File: src/rtl/mul_bus_master.sv
//==============================================================================
// mul_bus_master - runs one 64x64 multiply job at a time on the Multiplier
// slave bus and returns the 128-bit product (or a timeout error). Rev 1.0
//==============================================================================
`default_nettype none

module mul_bus_master #(
   parameter int TIMEOUT = 64
) (
   input  logic         clk,
   input  logic         reset,
   input  logic         cmd_valid,
   input  logic [63:0]  cmd_a,
   input  logic [63:0]  cmd_b,
   output logic         cmd_ready,
   output logic         M_sel,
   output logic         M_wr,
   output logic [7:0]   M_address,
   output logic [31:0]  M_dout,
   input  logic [31:0]  M_din,
   input  logic         m_interrupt,
   output logic         res_valid,
   output logic [127:0] res_data,
   output logic         res_err,
   input  logic         res_ready
);

   localparam int            CW       = $clog2(TIMEOUT) + 1;
   localparam logic [CW-1:0] CNT_LAST = CW'(TIMEOUT - 1);

   localparam logic [7:0] ADDR_A_LO  = 8'h00;
   localparam logic [7:0] ADDR_A_HI  = 8'h01;
   localparam logic [7:0] ADDR_B_LO  = 8'h02;
   localparam logic [7:0] ADDR_B_HI  = 8'h03;
   localparam logic [7:0] ADDR_RES0  = 8'h04;
   localparam logic [7:0] ADDR_START = 8'h08;
   localparam logic [7:0] ADDR_CLEAR = 8'h09;
   localparam logic [7:0] ADDR_IE    = 8'h0a;
   localparam logic [7:0] ADDR_ICLR  = 8'h0b;

   typedef enum logic [3:0] {
      S_IDLE, S_WR_A0, S_WR_A1, S_WR_B0, S_WR_B1, S_WR_IE, S_START,
      S_WAIT, S_RD, S_INTCLR, S_ABORT, S_OUT
   } state_t;

   state_t         state_q, state_d;
   logic [63:0]    a_q, a_d;
   logic [63:0]    b_q, b_d;
   logic [CW-1:0]  cnt_q, cnt_d;
   logic [1:0]     rd_idx_q, rd_idx_d;
   logic           cap_q, cap_d;
   logic [1:0]     cap_idx_q, cap_idx_d;
   logic           cmd_ready_q, cmd_ready_d;
   logic           sel_q, sel_d;
   logic           wr_q, wr_d;
   logic [7:0]     addr_q, addr_d;
   logic [31:0]    dout_q, dout_d;
   logic           res_valid_q, res_valid_d;
   logic           res_err_q, res_err_d;
   logic [127:0]   res_data_q, res_data_d;

   always_ff @(posedge clk or posedge reset) begin
      if (reset) begin
         state_q     <= S_IDLE;
         a_q         <= '0;
         b_q         <= '0;
         cnt_q       <= '0;
         rd_idx_q    <= '0;
         cap_q       <= 1'b0;
         cap_idx_q   <= '0;
         cmd_ready_q <= 1'b0;
         sel_q       <= 1'b0;
         wr_q        <= 1'b0;
         addr_q      <= '0;
         dout_q      <= '0;
         res_valid_q <= 1'b0;
         res_err_q   <= 1'b0;
         res_data_q  <= '0;
      end else begin
         state_q     <= state_d;
         a_q         <= a_d;
         b_q         <= b_d;
         cnt_q       <= cnt_d;
         rd_idx_q    <= rd_idx_d;
         cap_q       <= cap_d;
         cap_idx_q   <= cap_idx_d;
         cmd_ready_q <= cmd_ready_d;
         sel_q       <= sel_d;
         wr_q        <= wr_d;
         addr_q      <= addr_d;
         dout_q      <= dout_d;
         res_valid_q <= res_valid_d;
         res_err_q   <= res_err_d;
         res_data_q  <= res_data_d;
      end
   end

   // Next state, operand latch, timeout counter and result capture.
   always_comb begin
      state_d    = state_q;
      a_d        = a_q;
      b_d        = b_q;
      cnt_d      = cnt_q;
      rd_idx_d   = rd_idx_q;
      res_err_d  = res_err_q;
      res_data_d = res_data_q;
      // Read data trails its address by one cycle, so capture is a delayed copy of RD.
      cap_d      = (state_q == S_RD);
      cap_idx_d  = rd_idx_q;
      if (cap_q) begin
         res_data_d[{cap_idx_q, 5'd0} +: 32] = M_din;
      end

      case (state_q)
         S_IDLE: begin
            if (cmd_valid && cmd_ready_q) begin
               a_d        = cmd_a;
               b_d        = cmd_b;
               res_data_d = '0;
               res_err_d  = 1'b0;
               state_d    = S_WR_A0;
            end
         end
         S_WR_A0: state_d = S_WR_A1;
         S_WR_A1: state_d = S_WR_B0;
         S_WR_B0: state_d = S_WR_B1;
         S_WR_B1: state_d = S_WR_IE;
         S_WR_IE: state_d = S_START;
         S_START: begin
            cnt_d   = '0;
            state_d = S_WAIT;
         end
         S_WAIT: begin
            if (m_interrupt) begin
               cnt_d    = '0;
               rd_idx_d = '0;
               state_d  = S_RD;
            end else if (cnt_q == CNT_LAST) begin
               cnt_d   = '0;
               state_d = S_ABORT;
            end else begin
               cnt_d = cnt_q + 1'b1;
            end
         end
         S_RD: begin
            if (rd_idx_q == 2'd3) begin
               state_d = S_INTCLR;
            end else begin
               rd_idx_d = rd_idx_q + 2'd1;
            end
         end
         S_INTCLR: state_d = S_OUT;
         S_ABORT: begin
            res_err_d  = 1'b1;
            res_data_d = '0;
            state_d    = S_OUT;
         end
         S_OUT: begin
            if (res_ready) begin
               res_err_d = 1'b0;
               state_d   = S_IDLE;
            end
         end
         default: state_d = S_IDLE;
      endcase
   end

   // Bus and handshake outputs are decoded from the state being entered so they register cleanly.
   always_comb begin
      sel_d       = 1'b0;
      wr_d        = 1'b0;
      addr_d      = '0;
      dout_d      = '0;
      cmd_ready_d = (state_d == S_IDLE);
      res_valid_d = (state_d == S_OUT);

      case (state_d)
         S_WR_A0: begin
            sel_d  = 1'b1;
            wr_d   = 1'b1;
            addr_d = ADDR_A_LO;
            dout_d = a_d[31:0];
         end
         S_WR_A1: begin
            sel_d  = 1'b1;
            wr_d   = 1'b1;
            addr_d = ADDR_A_HI;
            dout_d = a_d[63:32];
         end
         S_WR_B0: begin
            sel_d  = 1'b1;
            wr_d   = 1'b1;
            addr_d = ADDR_B_LO;
            dout_d = b_d[31:0];
         end
         S_WR_B1: begin
            sel_d  = 1'b1;
            wr_d   = 1'b1;
            addr_d = ADDR_B_HI;
            dout_d = b_d[63:32];
         end
         S_WR_IE: begin
            sel_d  = 1'b1;
            wr_d   = 1'b1;
            addr_d = ADDR_IE;
            dout_d = 32'd1;
         end
         S_START: begin
            sel_d  = 1'b1;
            wr_d   = 1'b1;
            addr_d = ADDR_START;
            dout_d = 32'd1;
         end
         S_RD: begin
            sel_d  = 1'b1;
            addr_d = ADDR_RES0 + {6'd0, rd_idx_d};
         end
         S_INTCLR: begin
            sel_d  = 1'b1;
            wr_d   = 1'b1;
            addr_d = ADDR_ICLR;
            dout_d = 32'd1;
         end
         S_ABORT: begin
            sel_d  = 1'b1;
            wr_d   = 1'b1;
            addr_d = ADDR_CLEAR;
            dout_d = 32'd1;
         end
         default: begin
            sel_d = 1'b0;
         end
      endcase
   end

   assign cmd_ready = cmd_ready_q;
   assign M_sel     = sel_q;
   assign M_wr      = wr_q;
   assign M_address = addr_q;
   assign M_dout    = dout_q;
   assign res_valid = res_valid_q;
   assign res_err   = res_err_q;
   assign res_data  = res_data_q;

endmodule

`default_nettype wire

File: config.mk
export PLATFORM = asap7
export DESIGN_NAME = mul_bus_master
export DESIGN_NICKNAME = d
export VERILOG_FILES = /design/src/rtl/mul_bus_master.sv
export SDC_FILE = /design/constraint.sdc
export NUM_CORES = 1
export LEC_CHECK = 0
export BUFFER_PORTS_ARGS = -buffer_cell BUFx2_ASAP7_75t_R
export CAP_MARGIN = 20
export CORE_MARGIN = 1
export CORE_UTILIZATION = 59
export CORNER = BC
export CTS_CLUSTER_SIZE = 28
export DETAILED_ROUTE_END_ITERATION = 8
export PLACE_DENSITY = 0.87
export SLEW_MARGIN = 25
export SYNTH_ARGS = -nofsm -noshare
export SYNTH_HDL_FRONTEND = slang
export SYNTH_SLANG_ARGS = --single-unit
File: constraint.sdc
# times in ps, capacitances in fF
create_clock -name clk -period 1270 [get_ports clk]
set_clock_uncertainty 5 [all_clocks]
set_input_delay 0 -clock clk [delete_from_list [all_inputs] [get_ports clk]]
set_output_delay 0 -clock clk [all_outputs]
set_load 3 [all_outputs]
==> out/metrics.yaml, run 1 <==
crit_slowest_cell: "DFFASRHQNx1"
r2r-start: "state_q[2]"
worst-r2r-cell-count: 8
m4_length_mm: 1.85
holdWs_ps: -34.5
p_leak_nw: 153
hold_path.startpoint: "cmd_b[42]"
powerDensity_nw_per_um2: 6470
initial_core_util: 0.602
worstPathRequired_ps: 1329
cts-root-buf: "BUFx4"
period_share: 0.416
start_kind: "register"
violations: "negative hold slack"
critPathKind: "reg2reg"
grt_max_degree: 129
finalSetupTns_ps: 0
clk_pin_slew_worst_paths_ps: 14
numPortBuffers: 333
ios: 338
place_congestion: 0.609
cts_buffers: 31
clock.fmax_mhz: 1890
dp_slack_ps: 817
synthCells: 1214
avgSynthCellArea_um2: 0.155
async_reset_ff_frac: 1.00
end_kind: "register"
startpoint: "state_q[2]"
peakVddDrop_uv: 2010
clkSinkCount: 281
vias: 21600
wl_m3_mm: 4.02
avgRoutedWirePerCell_um: 3.00
rows: 65
grt-ovfl-total: 0
critPathMaxStageDelay_ps: 112
final_nets: 2814
drc: 0
htreeDepth: 1
arrival_ps: 587
fillerInstances: 580
crit_top_cell: "BUFx2"
rsz0062_at_grt: "no"
path_cells: "AND2x4 -> AND5x2 -> BUFx3 -> BUFx6f -> AO21x2 -> BUFx2 -> AO221x1 -> BUFx2"
routedLengthm2_mm: 1.83
hp-class: "in2reg"
first_global_vias: 15300
hold_viol: 59
hold-path-endpoint: "b_q[42]"
mappedNetlistArea_um2: 188
reg2reg_slack_ps: 741
ant_nets: 0
cap_viol_max_count: 0
status: "finished, violations left"
yosysWarningCount: 1
hold_depth: 5
min_period_ps: 529
die_area_um2: 395
clock_path_buffers: 3
core_um2: 313
dr.first_iter.drc_count: 995
die-height_um: 19.9
setup_ws_ps: 741
synth_seq_area_share: 0.566
antennaDiodeCount: 0
grt_pass1_wl_mm: 8.51
routed.top_layer: "M7"
grtUsageTotal: 0.170
ys_seq_elements: 281
cp_max_fo: 125
layout-drive-gt1-share: 0.547
routed_wl_mm: 8.41
ys_types: 40
r2r_end: "M_dout[25]"
dp_hpwl_mm: 2.98
worstMarginPinSlew_ps: 204
die_x_um: 19.9
clock_latency_ps: 82
cts_tree: "done"
finalMaxSlewViolations: 0
cts_setup_buffers: 0
drt_first_pass_iters: 5
synth-main-ff-cell: "DFFASRHQNx1"
finalSetupViolCount: 0
vias_per_cell: 7.71
syn2layout_area_growth_pct: 57.6
max_slew_margin: 0.363
==> power by group <==
part | internal, mW | leakage (nW) | switching (mW)
logic | 0.476 | 113 | 0.447
clock network | 0.199 | 8.55 | 0.133
registers | 0.521 | 31.6 | 0.145
==> cell usage after synthesis, types with 2 or more instances <==
master / number / area share
AND2x2: 12 / 0.0056
AND3x1: 6 / 0.0028
AND4x1: 3 / 0.0016
AO21x1: 106 / 0.049
AO21x2: 17 / 0.0092
AO221x1: 18 / 0.014
AO32x1: 17 / 0.011
AOI22x1: 2 / 0.0015
BUFx12f: 4 / 0.0056
BUFx2: 56 / 0.022
BUFx3: 14 / 0.0065
BUFx4f: 3 / 0.0019
BUFx6f: 13 / 0.010
DFFASRHQNx1: 281 / 0.57
INVx1: 201 / 0.047
NAND2x1: 157 / 0.073
NOR2x1: 103 / 0.048
OA211x2: 148 / 0.092
OA21x2: 3 / 0.0016
OAI21x1: 4 / 0.0025
OAI22x1: 14 / 0.011
OR2x2: 2 / 0.00093
OR3x1: 10 / 0.0046
OR4x1: 2 / 0.0011
OR5x1: 2 / 0.0012
XOR2x2: 2 / 0.0017
==> final cells by class <==
class                           count  area [um2]  share of cell area
Sequential cell                   281         107               0.359
Timing Repair Buffer             1209        91.1               0.307
Multi-Input combinational cell    638        64.3               0.217
Tie cell                          285        12.5              0.0420
Clock buffer                       56        9.70              0.0327
Inverter                          203        8.95              0.0302
Tap cell                          130        3.79              0.0128
==> per-layer routing <==
metal	vias up	track usage
M2	10500	0.357
M4	650	0.0535
M6	12	0
M7	-	0
M5	45	0.0594
M1	6563	-
M3	3887	0.367
==> how the worst max path moves through the flow <==
stage	slack, ps	cells past startpoint	to
CTS	790	9	M_dout[24]
floorplan	729	1	M_address[0]
finish	741	8	M_dout[25]
detailed placement	817	6	M_dout[28]
global placement	828	6	M_dout[15]
global route	750	9	M_dout[25]
==> state kept, by name (all words and copies together) (netlist names) <==
signal,count
state_q,4
res_valid,1
M_wr,1
b_q,64
a_q,32
cap_idx_q,2
cap_q,1
M_dout,32
cnt_q,7
cap_idx_d,2
res_data,128
cmd_ready,1
M_address,4
res_err,1
M_sel,1
==> metrics by stage <==
step	power (mW)	std cells	hold slack, ps	util	instance area, um2
after floorplan	1.16	1497	-2.08	-	201
after global placement	1.29	1876	9.72	0.706	221
after detailed placement	1.30	1878	7.61	0.708	222
after CTS	1.71	2324	-60.2	0.830	260
after global routing	1.93	2802	-32.9	0.949	297
final	1.92	2802	-34.5	0.949	297
==> logic make-up (layout without fill, tap and decap cells) <==
family	after synthesis	in the layout	synth area share
other cells	2	285	0.000465
simple gates	303	303	0.144
compound gates	333	333	0.195
flops	281	281	0.566
xor+xnor	2	2	0.00170
buf+inv	293	1468	0.0931
==> critical path, delay by kind of cell (launching register included) <==
kind / cells / cell delay [ps]
flops: 1 / 112
buf+inv: 4 / 149
simple gates: 2 / 109
compound gates: 2 / 53
==> cells in the final DEF, fill, tap and decap left out, drive strengths merged <==
master	n
BUF	1265
DFFASRHQN	281
TIEHI	281
INV	203
NAND2	158
OA211	148
AO21	123
NOR2	103
AO221	18
AO32	17
OAI22	14
AND2	13
OR3	10
AND3	6
OAI21	4
TIELO	4
AND4	3
OA21	3
OR4	2
OR2	2
XOR2	2
OR5	2
AOI22	2
AND5	2
AO211	1
AOI21	1
AO31	1
AO22	1
NAND3	1
NOR3	1
==> what timing repair did <==
item / CTS / global route
resized for setup: 0 / 0
hold endpoints to repair: 392 / 258
hold buffers: 390 / 469
Note: power is estimated with default switching activity, not from simulation.
==> run 2, diff against run 1 <==
--- a/config.mk
+++ b/config.mk
@@ -8,11 +8,11 @@
 export BUFFER_PORTS_ARGS = -buffer_cell BUFx2_ASAP7_75t_R
 export CAP_MARGIN = 20
 export CORE_MARGIN = 1
-export CORE_UTILIZATION = 59
+export CORE_UTILIZATION = 55
 export CORNER = BC
 export CTS_CLUSTER_SIZE = 28
 export DETAILED_ROUTE_END_ITERATION = 8
-export PLACE_DENSITY = 0.87
+export PLACE_DENSITY = 0.82
 export SLEW_MARGIN = 25
 export SYNTH_ARGS = -nofsm -noshare
 export SYNTH_HDL_FRONTEND = slang
==> constraint.sdc (replaced) <==
# times in ps, capacitances in fF
create_clock -name clk -period 520 [get_ports clk]
set_clock_uncertainty 5 [all_clocks]
set_input_delay 0 -clock clk [delete_from_list [all_inputs] [get_ports clk]]
set_output_delay 0 -clock clk [all_outputs]
set_load 3 [all_outputs]
==> out/metrics.yaml, run 2 (same netlist as run 1, synthesis figures left out) <==
core_um2: 339
avgRoutedWirePerCell_um: 2.53
end_kind: "register"
cts_tree: "done"
crit_family: "simple AND/OR/NAND/NOR gates"
drc: 0
syn2layout_area_growth_pct: 56.6
grt_pass1_wl_mm: 7.60
die_x_um: 20.5
p_total_mw: 4.51
grtUsageTotal: 0.141
startpoint: "state_q[3]"
ant_nets: 0
clock_path_buffers: 3
finalSetupViolCount: 0
violations: "negative hold slack"
clkSinkCount: 281
numPortBuffers: 333
arrival_ps: 480
htreeDepth: 1
max_slew_margin: 0.263
worstMarginPinSlew_ps: 236
cp.depth: 6
place_congestion: 0.566
first_global_vias: 14700
critPathKind: "reg2reg"
min_period_ps: 414
final_cell_mix: "1,204 x BUFx2, 281 x DFFASRHQNx1, 281 x TIEHIx1, 200 x INVx1, 157 x NAND2x1"
layout-drive-gt1-share: 0.547
status: "finished, violations left"
final_cells: 2809
cts_buffers: 30
initial_core_util: 0.555
worstPathRequired_ps: 587
powerDensity_nw_per_um2: 15300
ctsResizeCount: 0
crit_slowest_cell: "DFFASRHQNx1"
period_share: 0.796
clk_pin_slew_worst_paths_ps: 15
routed_wl_mm: 7.11
path_cells: "AND2x4 -> AND5x2 -> NOR2x2 -> BUFx6f -> OA211x2 -> BUFx2"
worst-r2r-cell-count: 6
peakVddDrop_uv: 4470
clock_latency_ps: 79
cap_viol_max_count: 0
final_nets: 2814
finalSetupTns_ps: 0
dr.first_iter.drc_count: 757
vias_per_cell: 7.15
hp-class: "in2reg"
start_kind: "register"
grt-ovfl-total: 0
clock.fmax_mhz: 2420
r2r-start: "state_q[3]"
hold_viol: 58
p_leak_nw: 149
reg2reg_slack_ps: 106
die_area_um2: 420
die-height_um: 20.5
ios: 338
antennaDiodeCount: 0
largest_register_ffs: 128
drt_first_pass_iters: 6
critPathMaxStageDelay_ps: 109
rows: 68
cts-root-buf: "BUFx4"
r2r_end: "res_data[126]"
finalMaxSlewViolations: 0
vias: 20100
dp_hpwl_mm: 2.93
final_common_cell: "BUFx2"
cp_num_buf_inv: 2
rsz0062_at_grt: "no"
setup.worst_path.end: "res_data[126]"
place_inst: 1887
holdWs_ps: -32.4
grt_max_degree: 142
cp_max_fo: 94
run 2: timing repair:
| action | CTS | global route |
|---|---|---|
| setup buffers | 0 | 0 |
| hold endpoints to repair | 415 | 400 |
| hold buffers | 390 | 470 |
run 2: stage by stage:
| step | util | instance area (um2) | hold slack [ps] | setup WS [ps] |
|---|---|---|---|---|
| after floorplan | - | 201 | -2.08 | 251 |
| after global placement | 0.654 | 222 | 9.72 | 177 |
| after detailed placement | 0.654 | 222 | 9.89 | 171 |
| after CTS | 0.763 | 259 | -59.9 | 144 |
| after global routing | 0.870 | 295 | -34.2 | 105 |
| final | 0.870 | 295 | -32.4 | 106 |
run 2: worst min-delay path, cell delays in order:
cell     delay (ps)
BUFx2            11
BUFx2            12
BUFx2            12
AO221x1          17
BUFx2            13
run 2: worst min-delay path by stage:
stage	start	endpoint	depth (start not counted)
after floorplan	cmd_a[63]	a_q[63]	1
after global placement	cmd_b[55]	b_q[55]	2
after detailed placement	cmd_b[13]	b_q[13]	2
after CTS	M_din[13]	res_data[109]	2
after global routing	cmd_b[42]	b_q[42]	5
final	cmd_a[8]	M_dout[8]	5
run 2: metal layers:
metal  up-vias  track usage  wire length, um
M1        6564            -                -
M2       10200        0.312             1770
M3        2892        0.294             3570
M4         424       0.0448             1370
M5           6       0.0391              399
M6           0            0                0
M7           -            0                0
run 2: where the power goes:
| part | switching, mW | total (mW) | internal, mW |
|---|---|---|---|
| combinational | 1.03 | 2.20 | 1.16 |
| sequential | 0.317 | 1.59 | 1.27 |
| clock | 0.302 | 0.724 | 0.422 |
run 2: cell type report:
class	instances	area (um2)
inverter	203	8.98
tap	136	3.97
sequential	281	107
fill	905	44.2
tie	285	12.5
timing repair buffer	1210	90.0
clock buffer	56	8.69
multi-input combinational	638	64.3
